==> src/rtl/ir_queue.sv <==
// ir_queue: in-order instruction fetch queue with first-word fall-through head and a held instruction register
module ir_queue #(
  parameter int DATA_W = 32,
  parameter int DEPTH  = 4
) (
  input  logic                       clk_i,
  input  logic                       rst_ni,
  input  logic                       flush_i,
  input  logic                       wr_valid_i,
  output logic                       wr_ready_o,
  input  logic [DATA_W-1:0]          wr_data_i,
  input  logic                       rd_ready_i,
  output logic                       rd_valid_o,
  output logic [DATA_W-1:0]          rd_data_o,
  output logic [$clog2(DEPTH+1)-1:0] count_o,
  output logic [DATA_W-1:0]          ir_o,
  output logic                       ir_valid_o
);
  localparam int AW = $clog2(DEPTH);
  localparam int CW = $clog2(DEPTH+1);
  localparam logic [CW-1:0] FULL = CW'(DEPTH);
  logic [DATA_W-1:0] r_mem [DEPTH];
  logic [AW-1:0]     r_wr_ptr, r_rd_ptr;
  logic [CW-1:0]     r_count;
  logic [DATA_W-1:0] r_ir;
  logic              r_ir_valid;
  logic              w_push, w_pop;
  assign wr_ready_o = r_count != FULL;
  assign rd_valid_o = r_count != '0;
  assign rd_data_o  = r_mem[r_rd_ptr];
  assign count_o    = r_count;
  assign ir_o       = r_ir;
  assign ir_valid_o = r_ir_valid;
  assign w_push     = wr_valid_i & wr_ready_o & ~flush_i;
  assign w_pop      = rd_ready_i & rd_valid_o & ~flush_i;
  // storage is deliberately unreset; only the written slot changes
  always_ff @(posedge clk_i) begin
    if (w_push) r_mem[r_wr_ptr] <= wr_data_i;
  end
  // pointers and occupancy; flush wins over any same-cycle push or pop
  always_ff @(posedge clk_i or negedge rst_ni) begin
    if (!rst_ni) begin
      r_wr_ptr <= '0;
      r_rd_ptr <= '0;
      r_count  <= '0;
    end else if (flush_i) begin
      r_wr_ptr <= '0;
      r_rd_ptr <= '0;
      r_count  <= '0;
    end else begin
      r_wr_ptr <= r_wr_ptr + AW'(w_push);
      r_rd_ptr <= r_rd_ptr + AW'(w_pop);
      r_count  <= r_count + CW'(w_push) - CW'(w_pop);
    end
  end
  // instruction register captures the head on pop and holds otherwise; flush only invalidates it
  always_ff @(posedge clk_i or negedge rst_ni) begin
    if (!rst_ni) begin
      r_ir       <= '0;
      r_ir_valid <= 1'b0;
    end else if (flush_i) begin
      r_ir_valid <= 1'b0;
    end else if (w_pop) begin
      r_ir       <= rd_data_o;
      r_ir_valid <= 1'b1;
    end
  end
endmodule

==> config.mk <==
export PLATFORM = asap7
export DESIGN_NAME = ir_queue
export DESIGN_NICKNAME = d
export VERILOG_FILES = /design/src/rtl/ir_queue.sv
export SDC_FILE = /design/constraint.sdc
export NUM_CORES = 1
export LEC_CHECK = 0
export BUFFER_PORTS_ARGS = -buffer_cell BUFx2_ASAP7_75t_R
export CAP_MARGIN = 5
export CORE_MARGIN = 1.5
export CORE_UTILIZATION = 40
export CORNER = BC
export DETAILED_ROUTE_END_ITERATION = 7
export PLACE_DENSITY = 0.62
export SETUP_SLACK_MARGIN = 30.0
export SYNTH_ARGS = -nofsm -noshare
export SYNTH_HDL_FRONTEND = slang
export SYNTH_SLANG_ARGS = --single-unit
==> constraint.sdc <==
# times in ps, capacitances in fF
create_clock -name clk_i -period 280 [get_ports clk_i]
set_clock_uncertainty 5 [all_clocks]
set_input_delay 14 -clock clk_i [delete_from_list [all_inputs] [get_ports clk_i]]
set_output_delay 14 -clock clk_i [all_outputs]
set_load 2 [all_outputs]
* Word-level counts from Yosys, hierarchy flattened
Memories as Yosys holds them, arrays and structs flattened.
Cells that the tools add are included.
** Operators by class
- Reductions and logical operators :: 3
- Equal/unequal tests :: 1
- Bitwise operators :: 5
- $add $sub $neg :: 4
- Mux-type cells :: 7
** Operators with widths (number)
- adder 2 x 1 -> 2 bit :: 2
- AND 1 bit :: 4
- two-way mux 1 bit :: 4
- two-way mux 2 bit :: 2
- adder 3 x 1 -> 3 bit :: 1
- two-way mux 3 bit :: 1
- inequality test 3 bit (second input constant) :: 1
- nonzero test 3 bit :: 1
- subtractor 3 x 1 -> 3 bit :: 1
- AND reduction 2 bit :: 1
- nonzero test 2 bit :: 1
- inverter 1 bit :: 1
** Word-level totals
- Word-level logic and storage cells :: 26
- Bits of input ports :: 37
- Memories kept :: 1
- Memory bits (writable) :: 128
- Register bits after elaboration :: 40
** Memories
- r_mem :: depth 4, width 32, rd ports 1, clocked after memory_dff 0, write ports 1, line 22 : logic [DATA_W-1:0] r_mem [DEPTH];

* Depth between registers and ports, before layout
Gate-level depths: netlist (run 1).
- Depth in word-level cells :: 6
- Gate-level depth with buffers :: 10
- Gate-level depth less buffers :: 7

* Worst setup path before layout (run 1)
OpenSTA, ideal clock, no wires.
- Path type :: register to register
- Start point :: register r_count[1] (netlist: count_o[1])
- End point :: register r_count[2] (netlist: count_o[2])
- Cell stages (with the launch flop) :: 9
- Path slack :: 26.0 ps
- Path buffers :: 1
- Data required time :: 260.4 ps
- Library setup time :: 14.6 ps
- Arrival time :: 234.4 ps
- Path through :: DFFASRHQNx1 AND3x1 OR3x1 BUFx2 OR2x2 FAx1 XNOR2x2 XNOR2x2 AND2x2
** Between the ends
- Word-level cells in the longest chain between the ends :: 6
- Elaborated cells on any way between the ends :: 9
** RTL lines
- from (decl) :: line 24 : logic [CW-1:0] r_count;
- from (signal assigned) :: line 53 : r_count <= r_count + CW'(w_push) - CW'(w_pop);
- inequality test 3 bit :: line 28 : assign wr_ready_o = r_count != FULL;
- AND 1 bit (2 in a row) :: line 34 : assign w_push = wr_valid_i & wr_ready_o & ~flush_i;
- adder 3 x 1 -> 3 bit :: line 53
- subtractor 3 x 1 -> 3 bit * :: line 53
- two-way mux 3 bit * :: line 46 : end else if (flush_i) begin
Mark *: on every way between the ends. The rest lies on a longest branch, timed or not.
A chain may end at the register's enable or synchronous reset.

* Worst setup path after layout (run 1)
- Start point :: register r_rd_ptr[1]
- End point :: output rd_data_o[31]
** Between the ends
- Word-level cells in the longest chain between the ends :: 1
** RTL lines
- from (decl) :: line 23 : logic [AW-1:0] r_wr_ptr, r_rd_ptr;
- from (signal assigned) :: line 52 : r_rd_ptr <= r_rd_ptr + AW'(w_pop);
- memory (4 x 32 bit)
- to (decl) :: line 14 : output logic [DATA_W-1:0] rd_data_o,
No other way between the ends.

==> results.yml, run 1 <==
floorplan:
  floorplan.initialDensity: 0.409
  width_of_the_chip_um: 20.1
  floorplan.rows: 62
  fp.dieArea_sq_um: 404
  die_height_um: 20.1
  core_area_sq_um: 286
  top_level_ports: 107
routing:
  m3WireLength_mm: 1.18
  m2_length_mm: 1.09
  routed_wirelength_mm: 2.51
  detail_route.vias_per_cell: 6.65
  route.m4.wl_um: 177
  drtAntennaViolNets: 0
  drc_errors: 0
  via_count_of_the_routed_design: 8529
  drtIter0Drc: 159
  drtPass1Iterations: 4
  wl_per_cell_um: 1.96
power_and_ir_drop:
  max-vdd-ir-drop_mv: 7.35
  power.share.switching: 0.327
  total_leakage_power_nw: 82.9
  intPower_mw: 3.21
  power.share.sequential: 0.420
  power_switching_mw: 1.56
  total_power_per_unit_cell_area_mw_per_mm2: 33000
  share_comb_of_total_power: 0.401
  clock_power_share: 0.179
sta:
  postLayoutSetupSlackWorst_ps: 31.6
  minimum_clock_period_after_layout_ps: 248
  timing.final.max_slew_violations: 0
  finalSetupViolCount: 0
  worstMarginPinSlew_ps: 154
  finalHoldViolCount: 0
  rsz_0062_raised_after_global_routing: "true"
  min_period_over_period: 0.887
  clock.fmax_ghz: 4.03
  relSlewSlack: 0.519
  setup_tns_ps: 0
clock_tree:
  clock_sinks: 168
  clock-root-buffer: "BUFx4_ASAP7_75t_R"
  cts_tree: "built"
  cts_buffer_count: 17
  insertion_delay_to_the_later_sink_of_the_worst_skew_pair_ps: 64
  cts_htree_levels: 4
  cts_max_path_buffers: 2
  clk_pin_slew_worst_paths_ps: 13
global_route:
  grt_pass1_wl_mm: 3.82
  grt_use_total: 0.0716
  grt_remaining_overflow: 0
  first_global_vias: 7560
  pin_count_of_the_biggest_net_entering_global_routing: 67
layout:
  finish.net_count: 1184
  area_growth_pct: 23.8
  num_antenna_cells: 0
  utilization: 0.507
  fin_area_sq_um: 145
  post_route_cells_drive_above_1_share: 0.428
  fillers: 1547
logic_synthesis:
  top_cells_by_area_synth: "DFFHQNx1_ASAP7_75t_R (32%), AOI21x1_ASAP7_75t_R (13%), DFFASRHQNx1_ASAP7_75t_R (13%)"
  synthesis.instances: 861
  synthDominantAreaCellType: "DFFHQNx1_ASAP7_75t_R"
  synth_top_cell_area_share: 0.319
  synthDistinctLibCells: 29
  post_synth_most_frequent_cells: "AOI21x1_ASAP7_75t_R (130), DFFHQNx1_ASAP7_75t_R (128), AO21x1_ASAP7_75t_R (113)"
  yosysWarnings: 1
  syn-mean-instance-area_sq_um: 0.136
  yosys_most_used_dff: "DFFHQNx1_ASAP7_75t_R"
  synth.ff_latch_count: 168
  asr_flop_ratio_synth: 0.238
  synth-seq-area-share: 0.449
  synth.cell_area_sq_um: 117
  synthMostInstantiatedCell: "AOI21x1_ASAP7_75t_R"
worst_setup_path:
  worst_r2r_startpoint: "count_o[1]"
  worstSetupEndpointType: "output pin"
  critical_path.max_fanout: 7
  critical_path.slowest_cell: "DFFASRHQNx1_ASAP7_75t_R"
  timing_worst_setup_path_type: "reg -> out"
  r2r_slack_ps: 42
  crit_chain: "BUFx6f, BUFx10, NAND2x1, OA211x2, AO21x2, BUFx3"
  cp.buffers_inverters: 3
  r2r.worst_path.cells: 7
  cp_data_arrival_time_ps: 229
  worstPathRequired_ps: 261
  worstSetupStartpointType: "flip-flop"
  slowest_cell_delay_on_critical_path_ps: 53
  cp_top_family: "buffers and inverters"
  reg2reg_to: "r_mem[3][26]"
  crit_path_start: "r_rd_ptr[1]"
worst_hold_path:
  hold_path_start: "wr_data_i[23]"
  hold_path_depth: 5
  hold_path_class: "in -> reg"
  holdPathEnd: "r_mem[1][23]"
run:
  max-cap-violations: 0
place:
  place_worst_setup_slack_ps: 50.8
  place_area_sq_um: 124
  place_congestion: 0.521
  portBuffers: 106
  dp.final_hpwl_mm: 1.46
run_status:
  status: "finished, final reports clean"
## registers in the layout (all words and copies together), names as in the netlist
register	cells
count_o	3
ir_o	32
ir_valid_o	1
r_mem	128
r_rd_ptr	2
r_wr_ptr	2
## stage by stage
stage | hold slack [ps] | instances | power [mW]
after floorplan | -7.90 | 900 | 3.49
after global placement | 28.6 | 1076 | 3.80
after detailed placement | 28.8 | 1076 | 3.82
after CTS | 0.0617 | 1268 | 4.76
after global routing | 0.0214 | 1283 | 4.95
final | 1.44 | 1283 | 4.78
## worst min-delay path, delay by kind of cell
| kind | cells | cell delay, ps |
|---|---|---|
| buffers and inverters | 4 | 49 |
| AO/OA/AOI/OAI | 1 | 17 |
## power groups by stage
stage / clock, mW / combinational [mW] / sequential, mW
after CTS: 0.859 / 1.89 / 2.01
after global placement: 0 / 1.77 / 2.04
final: 0.853 / 1.92 / 2.01
after global routing: 0.889 / 2.02 / 2.03
after floorplan: 0 / 1.47 / 2.01
after detailed placement: 0 / 1.78 / 2.04
## cell usage in the layout (no fill, tap or decap), types with 3 or more instances in the layout
| cell type | instances |
|---|---|
| BUFx2_ASAP7_75t_R | 255 |
| AOI21x1_ASAP7_75t_R | 130 |
| DFFHQNx1_ASAP7_75t_R | 128 |
| AO21x1_ASAP7_75t_R | 110 |
| INVx1_ASAP7_75t_R | 103 |
| AO21x2_ASAP7_75t_R | 83 |
| NAND2x1_ASAP7_75t_R | 66 |
| DFFASRHQNx1_ASAP7_75t_R | 40 |
| TIEHIx1_ASAP7_75t_R | 40 |
| NOR2x1_ASAP7_75t_R | 37 |
| OA211x2_ASAP7_75t_R | 34 |
| OA21x2_ASAP7_75t_R | 33 |
| BUFx3_ASAP7_75t_R | 25 |
| BUFx10_ASAP7_75t_R | 17 |
| BUFx6f_ASAP7_75t_R | 7 |
| INVx3_ASAP7_75t_R | 6 |
| AND3x1_ASAP7_75t_R | 4 |
| AND2x4_ASAP7_75t_R | 4 |
| BUFx12f_ASAP7_75t_R | 4 |
| OR2x2_ASAP7_75t_R | 3 |
| XNOR2x2_ASAP7_75t_R | 3 |
| AND2x2_ASAP7_75t_R | 3 |
| BUFx4f_ASAP7_75t_R | 3 |
## worst max-delay path by stage
stage                     cells after the start            end  slack, ps
after floorplan                               9     count_o[2]         30
after global placement                        7     count_o[2]         53
after detailed placement                      7     count_o[2]         51
after CTS                                     5  rd_data_o[15]         27
after global routing                          6  rd_data_o[31]         25
final                                         6  rd_data_o[31]         32
## logic make-up after synthesis
logic type,share of synthesized area
AOI/OAI and AO/OA,0.348
xor gates and xnor gates,0.00549
adders and majority gates,0.00175
buffers and inverters,0.102
DFF,0.449
other,0.000374
and+or+nand+nor,0.0941
## area by class of cell
class                   count  area (sq um)  area share
well taps                 124          3.62      0.0250
repair buffers            296          23.9       0.165
inverters                 105          4.67      0.0322
multi-input cells         518          52.6       0.364
clock inverters            11          1.24     0.00856
clock buffers              21          4.43      0.0306
flip-flops and latches    168          52.5       0.363
tie cells                  40          1.75      0.0121
## timing repair
action	CTS	global route
hold buffers	160	3
pin swaps	0	10
cloned	0	8
endpoints found under the hold margin	176	6
endpoints found under the setup margin	23	33
setup buffers	0	4
gates resized for setup	3	43
## layer usage
| metal | vias up | global-route usage | share of wire |
|---|---|---|---|
| M1 | 3383 | - | - |
| M2 | 4724 | 0.177 | 0.43 |
| M3 | 360 | 0.136 | 0.47 |
| M4 | 62 | 0.0198 | 0.070 |
| M5 | 0 | 0.0168 | 0.025 |
| M6 | 0 | 0 | 0 |
| M7 | - | 0 | 0 |
Power figures use the tool's default switching activity.
==> run 2, diff against run 1 <==
--- a/config.mk
+++ b/config.mk
@@ -11,7 +11,7 @@
 export CORE_UTILIZATION = 40
 export CORNER = BC
 export DETAILED_ROUTE_END_ITERATION = 7
-export PLACE_DENSITY = 0.62
+export PLACE_DENSITY = 0.64
 export SETUP_SLACK_MARGIN = 30.0
 export SYNTH_ARGS = -nofsm -noshare
 export SYNTH_HDL_FRONTEND = slang
==> constraint.sdc (replaced) <==
# times in ps, capacitances in fF
create_clock -name clk_i -period 220 [get_ports clk_i]
set_clock_uncertainty 5 [all_clocks]
set_input_delay 11 -clock clk_i [delete_from_list [all_inputs] [get_ports clk_i]]
set_output_delay 11 -clock clk_i [all_outputs]
set_load 2 [all_outputs]
==> run 2 against run 1 <==
  * The flow now finishes with violations (negative setup slack)
  * Cell count rose by 5.2%
  * Register-to-register slack got worse by 42 ps
  * Flip-flop and latch count did not move
  * Die area did not move
  * Critical path type unchanged
  * Largest cell class unchanged
  * Highest routed layer unchanged
==> results.yml, run 2 (synthesized netlist as in run 1, its figures left out) <==
floorplan:
  floorplan.rows: 62
  width_of_the_chip_um: 20.1
  floorplan.initialDensity: 0.409
  die_height_um: 20.1
  core_area_sq_um: 286
  fp.dieArea_sq_um: 404
  top_level_ports: 107
layout:
  multi_input_gate_area_in_the_final_layout_sq_um: 55.1
  area_growth_pct: 37.3
  fillers: 1409
  post_route_cells_drive_above_1_share: 0.463
  utilization: 0.562
  largest-register: "r_mem"
  num_antenna_cells: 0
  final_cell_mix: "BUFx2_ASAP7_75t_R (222), AOI21x1_ASAP7_75t_R (130), DFFHQNx1_ASAP7_75t_R (128)"
  fin_area_sq_um: 161
  finalNonFillerCells: 1350
  mostFrequentLayoutCell: "BUFx2_ASAP7_75t_R"
  finish.net_count: 1251
  seqCellArea_sq_um: 52.5
  flip_flop_count_of_the_largest_register_after_layout: 128
place:
  dp_cells: 1085
  dp.final_hpwl_mm: 1.52
  place_worst_setup_slack_ps: 7.28
  place_area_sq_um: 126
  portBuffers: 106
  place_congestion: 0.524
worst_hold_path:
  holdPathEnd: "r_rd_ptr[0]"
  hold_path_start: "rd_ready_i"
  hold_path_depth: 5
  hold_path_class: "in -> reg"
global_route:
  first_global_vias: 7900
  grt_remaining_overflow: 0
  pin_count_of_the_biggest_net_entering_global_routing: 67
  grt_use_total: 0.0806
  grt_pass1_wl_mm: 4.19
routing:
  drtPass1Iterations: 4
  drtAntennaViolNets: 0
  via_count_of_the_routed_design: 9350
  detail_route.vias_per_cell: 6.93
  drc_errors: 0
  routed_wirelength_mm: 3.18
  wl_per_cell_um: 2.36
  drtIter0Drc: 149
clock_tree:
  cts_htree_levels: 4
  insertion_delay_to_the_later_sink_of_the_worst_skew_pair_ps: 64
  clock_sinks: 168
  cts_buffer_count: 17
  clock-root-buffer: "BUFx4_ASAP7_75t_R"
  cts_max_path_buffers: 2
  cts_tree: "built"
  clk_pin_slew_worst_paths_ps: 15
power_and_ir_drop:
  total_power_per_unit_cell_area_mw_per_mm2: 39400
  final_total_pwr_mw: 6.33
  total_leakage_power_nw: 102
  max-vdd-ir-drop_mv: 10.8
worst_setup_path:
  worstPathRequired_ps: 204
  worstSetupStartpointType: "flip-flop"
  reg2reg_to: "count_o[2]"
  crit_chain: "BUFx6f, BUFx12f, BUFx16f, NAND2x1, OA211x2, AO21x1, BUFx3"
  r2r_slack_ps: -0.2
  worst_r2r_startpoint: "count_o[1]"
  cp.buffers_inverters: 4
  cp_top_family: "buffers and inverters"
  timing_worst_setup_path_type: "reg -> out"
  r2r.worst_path.cells: 7
  worstSetupEndpointType: "output pin"
  critical_path.max_fanout: 6
  critical_path.slowest_cell: "DFFASRHQNx1_ASAP7_75t_R"
  cp_data_arrival_time_ps: 234
  slowest_cell_delay_on_critical_path_ps: 44
run:
  max-cap-violations: 0
run_status:
  failing_checks: "negative setup slack"
  status: "finished, violations left"
sta:
  minimum_clock_period_after_layout_ps: 250
  timing.final.max_slew_violations: 0
  worstMarginPinSlew_ps: 86.0
  setup_tns_ps: -738
  rsz_0062_raised_after_global_routing: "true"
  finalHoldViolCount: 0
  min_period_over_period: 1.14
  fin_worst_hold_slack_ps: 3.74
  clock.fmax_ghz: 4.00
  relSlewSlack: 0.731
  postLayoutSetupSlackWorst_ps: -30.3
  finalSetupViolCount: 33
run 2: cell type report:
class                           instances  share of cell area
Tie cell                               40              0.0109
Sequential cell                       168               0.327
Timing Repair Buffer                  350               0.235
Clock buffer                           21              0.0247
Clock inverter                         11             0.00790
Multi-Input combinational cell        531               0.343
Tap cell                              124              0.0225
Inverter                              105              0.0292
run 2: per-layer routing:
layer / GRT usage / vias to the layer above / routed length (um) / part of all wire
M6: 0 / 0 / 0 / 0
M7: 0 / - / 0 / 0
M4: 0.0193 / 81 / 358 / 0.11
M3: 0.159 / 607 / 1540 / 0.48
M5: 0.0194 / 0 / 78 / 0.025
M1: - / 3528 / - / -
M2: 0.194 / 5134 / 1200 / 0.38
run 2: worst max path at each step:
stage,start,endpoint,slack [ps],cells past startpoint
finish,r_rd_ptr[1],rd_data_o[3],-30,7
global route,r_rd_ptr[1],rd_data_o[3],-38,7
CTS,r_rd_ptr[1],rd_data_o[16],-24,6
detailed placement,count_o[1],count_o[2],7,7
global placement,count_o[1],count_o[2],10,7
floorplan,count_o[1],count_o[2],-22,8
run 2: what timing repair did:
action | CTS | global route
setup buffers | 6 | 33
pin swaps | 3 | 84
endpoints found under the setup margin | 194 | 184
gates resized for setup | 64 | 144
hold endpoints to repair | 171 | 0
hold buffers | 147 | 0
cloned | 8 | 39
run 2: where the power goes:
part | internal [mW] | switching (mW) | total, mW
combinational | 1.60 | 1.15 | 2.75
sequential | 2.11 | 0.454 | 2.56
clock | 0.531 | 0.486 | 1.02
total | 4.24 | 2.09 | 6.33
run 2: worst reg2reg max path, delay by kind of cell, from the launching register on:
family,cells,stage delay (ps)
DFF,1,51
and+or+nand+nor,4,87
adders and majority gates,1,17
xor gates and xnor gates,2,48
==> run 3, diff against run 2 <==
==> constraint.sdc (replaced) <==
# times in ps, capacitances in fF
create_clock -name clk_i -period 220 [get_ports clk_i]
set_clock_uncertainty 5 [all_clocks]
set_input_delay 0 -clock clk_i [delete_from_list [all_inputs] [get_ports clk_i]]
set_output_delay 0 -clock clk_i [all_outputs]
set_load 2 [all_outputs]
==> run 3 against run 2 <==
  * The run still ends with negative setup slack unresolved
  * Clock power hardly changed
  * Combinational power is 2% higher
  * Register-to-register slack hardly changed
  * Wire length is 2.1% lower
  * Worst hold slack worse by 0.71 ps
  * Maximum frequency is 5.5% higher
  * Non-clock buffer count is 30 higher
  * Sequential power hardly changed
  * Sequential share of layout area is 0.65 points lower
  * Cell area is 2.0% higher
  * Die area stayed put
  * Critical endpoint is now rd_data_o[11]
==> results.yml, run 3 (synthesized netlist as in run 1, its figures left out) <==
sta:
  worstMarginPinSlew_ps: 153
  clock.fmax_ghz: 4.22
  relSlewSlack: 0.522
  minimum_clock_period_after_layout_ps: 237
  min_period_over_period: 1.08
  timing.final.max_slew_violations: 0
  finalSetupViolCount: 33
  rsz_0062_raised_after_global_routing: "true"
  postLayoutSetupSlackWorst_ps: -17.2
  finalHoldViolCount: 0
  fin_worst_hold_slack_ps: 3.02
run_status:
  failing_checks: "negative setup slack"
  status: "finished, violations left"
routing:
  m2_length_mm: 1.23
  route.top_layer_used: "M5"
  drtIter0Drc: 173
  routed_wirelength_mm: 3.11
  route.m4.wl_um: 300
  detail_route.vias_per_cell: 6.82
  m3WireLength_mm: 1.51
  drtPass1Iterations: 4
  wl_per_cell_um: 2.26
  via_count_of_the_routed_design: 9415
  drc_errors: 0
  drtAntennaViolNets: 0
layout:
  mostFrequentLayoutCell: "BUFx2_ASAP7_75t_R"
  final_cell_mix: "BUFx2_ASAP7_75t_R (251), AOI21x1_ASAP7_75t_R (130), DFFHQNx1_ASAP7_75t_R (128)"
  utilization: 0.573
  finish.net_count: 1281
  area_growth_pct: 40.1
  fillers: 1446
  largest-register: "r_mem"
  flip_flop_count_of_the_largest_register_after_layout: 128
  multi_input_gate_area_in_the_final_layout_sq_um: 55.7
  seqCellArea_sq_um: 52.5
  post_route_cells_drive_above_1_share: 0.486
  finalNonFillerCells: 1380
  num_antenna_cells: 0
power_and_ir_drop:
  power_switching_mw: 2.13
  clock_power_share: 0.162
  total_leakage_power_nw: 107
  total_power_per_unit_cell_area_mw_per_mm2: 39200
  intPower_mw: 4.29
  power.share.sequential: 0.400
  share_comb_of_total_power: 0.438
  power.share.switching: 0.331
  max-vdd-ir-drop_mv: 9.62
worst_setup_path:
  critical_path.slowest_cell: "DFFASRHQNx1_ASAP7_75t_R"
  cp_data_arrival_time_ps: 232
  worstPathRequired_ps: 215
  crit_chain: "BUFx3, BUFx6f, BUFx24, NAND2x1, OA211x2, AO21x1, BUFx3"
  worstSetupEndpointType: "output pin"
  critical_path.max_fanout: 8
  path_common_cell: "BUFx3_ASAP7_75t_R"
  r2r_slack_ps: -0.2
  slowest_cell_delay_on_critical_path_ps: 43
  worstSetupStartpointType: "flip-flop"
  timing_worst_setup_path_type: "reg -> out"
floorplan:
  core_area_sq_um: 286
  floorplan.initialDensity: 0.409
  width_of_the_chip_um: 20.1
  die_height_um: 20.1
  top_level_ports: 107
  floorplan.rows: 62
  fp.dieArea_sq_um: 404
place:
  place_worst_setup_slack_ps: 9.18
  dp_cells: 1083
  place_congestion: 0.529
  dp.final_hpwl_mm: 1.48
  portBuffers: 106
clock_tree:
  clock-root-buffer: "BUFx4_ASAP7_75t_R"
  cts_htree_levels: 4
  cts_tree: "built"
  cts_buffer_count: 17
  cts_max_path_buffers: 2
  insertion_delay_to_the_later_sink_of_the_worst_skew_pair_ps: 62
  clock_sinks: 168
  clk_pin_slew_worst_paths_ps: 14
global_route:
  grt_pass1_wl_mm: 4.22
  grt_remaining_overflow: 0
  grt_use_total: 0.0802
  first_global_vias: 8221
  pin_count_of_the_biggest_net_entering_global_routing: 67
run:
  max-cap-violations: 0
worst_hold_path:
  hold_path_class: "in -> async"
## run 3: cell count changes in the layout (fill, tap and decap cells not counted), moves of 5 or more
cell / before / now
BUFx12f_ASAP7_75t_R: 40 / 35
BUFx4f_ASAP7_75t_R: 6 / 0
NAND2x2_ASAP7_75t_R: 3 / 15
NAND2x1_ASAP7_75t_R: 64 / 52
BUFx6f_ASAP7_75t_R: 27 / 17
BUFx2_ASAP7_75t_R: 222 / 251
BUFx3_ASAP7_75t_R: 49 / 65
BUFx16f_ASAP7_75t_R: 4 / 9
## run 3: critical path: cells and delay by family (launching register included)
family	cells	cell delay [ps]
AO/OA/AOI/OAI	2	46
buffers and inverters	4	68
flip-flops	1	43
AND/OR/NAND/NOR	1	7
## run 3: metrics by stage
step | setup TNS (ps) | total power [mW] | cell area, sq um
floorplan | -22.1 | 4.44 | 119
global placement | 0 | 4.87 | 126
detailed placement | 0 | 4.89 | 126
CTS | -368 | 6.11 | 151
global route | -661 | 6.63 | 164
finish | -355 | 6.42 | 164
## run 3: area by class of cell
type,instances,share of cell area
well taps,124,0.0221
clock inverters,13,0.0119
clock buffers,19,0.0234
flip-flops and latches,168,0.320
inverters,105,0.0286
multi-input cells,531,0.340
tie cells,40,0.0107
repair buffers,380,0.243
## run 3: path summary, 6_finish.rpt
path                            endpoint     startpoint  cells after the start
max in group asynchronous       ir_o[11]         rst_ni                      5
min in group clk_i          r_mem[3][14]  wr_data_i[14]                      7
max                        rd_data_o[11]    r_rd_ptr[1]                      7
max reg2reg                   count_o[2]     count_o[1]                      7
min                             ir_o[24]         rst_ni                      5
min reg2reg                 r_mem[3][12]   r_mem[3][12]                      2
## run 3: what timing repair did
item	CTS	global route
setup buffers	14	28
gates resized for setup	64	111
cloned	12	33
pin swaps	8	73
hold endpoints to repair	179	0
setup endpoints to repair	191	183
hold buffers	178	0
## run 3: power by group through the flow
stage	combinational (mW)	sequential (mW)	clock [mW]
finish	2.81	2.57	1.04
global route	2.95	2.61	1.08
CTS	2.51	2.55	1.04
detailed placement	2.30	2.59	0
global placement	2.28	2.59	0
floorplan	1.88	2.56	0
## run 3: routing by layer
layer  global-route usage  vias up
M5                 0.0195        0
M3                  0.161      530
M1                      -     3589
M6                      0        0
M4                 0.0169       72
M2                  0.192     5224
M7                      0        -
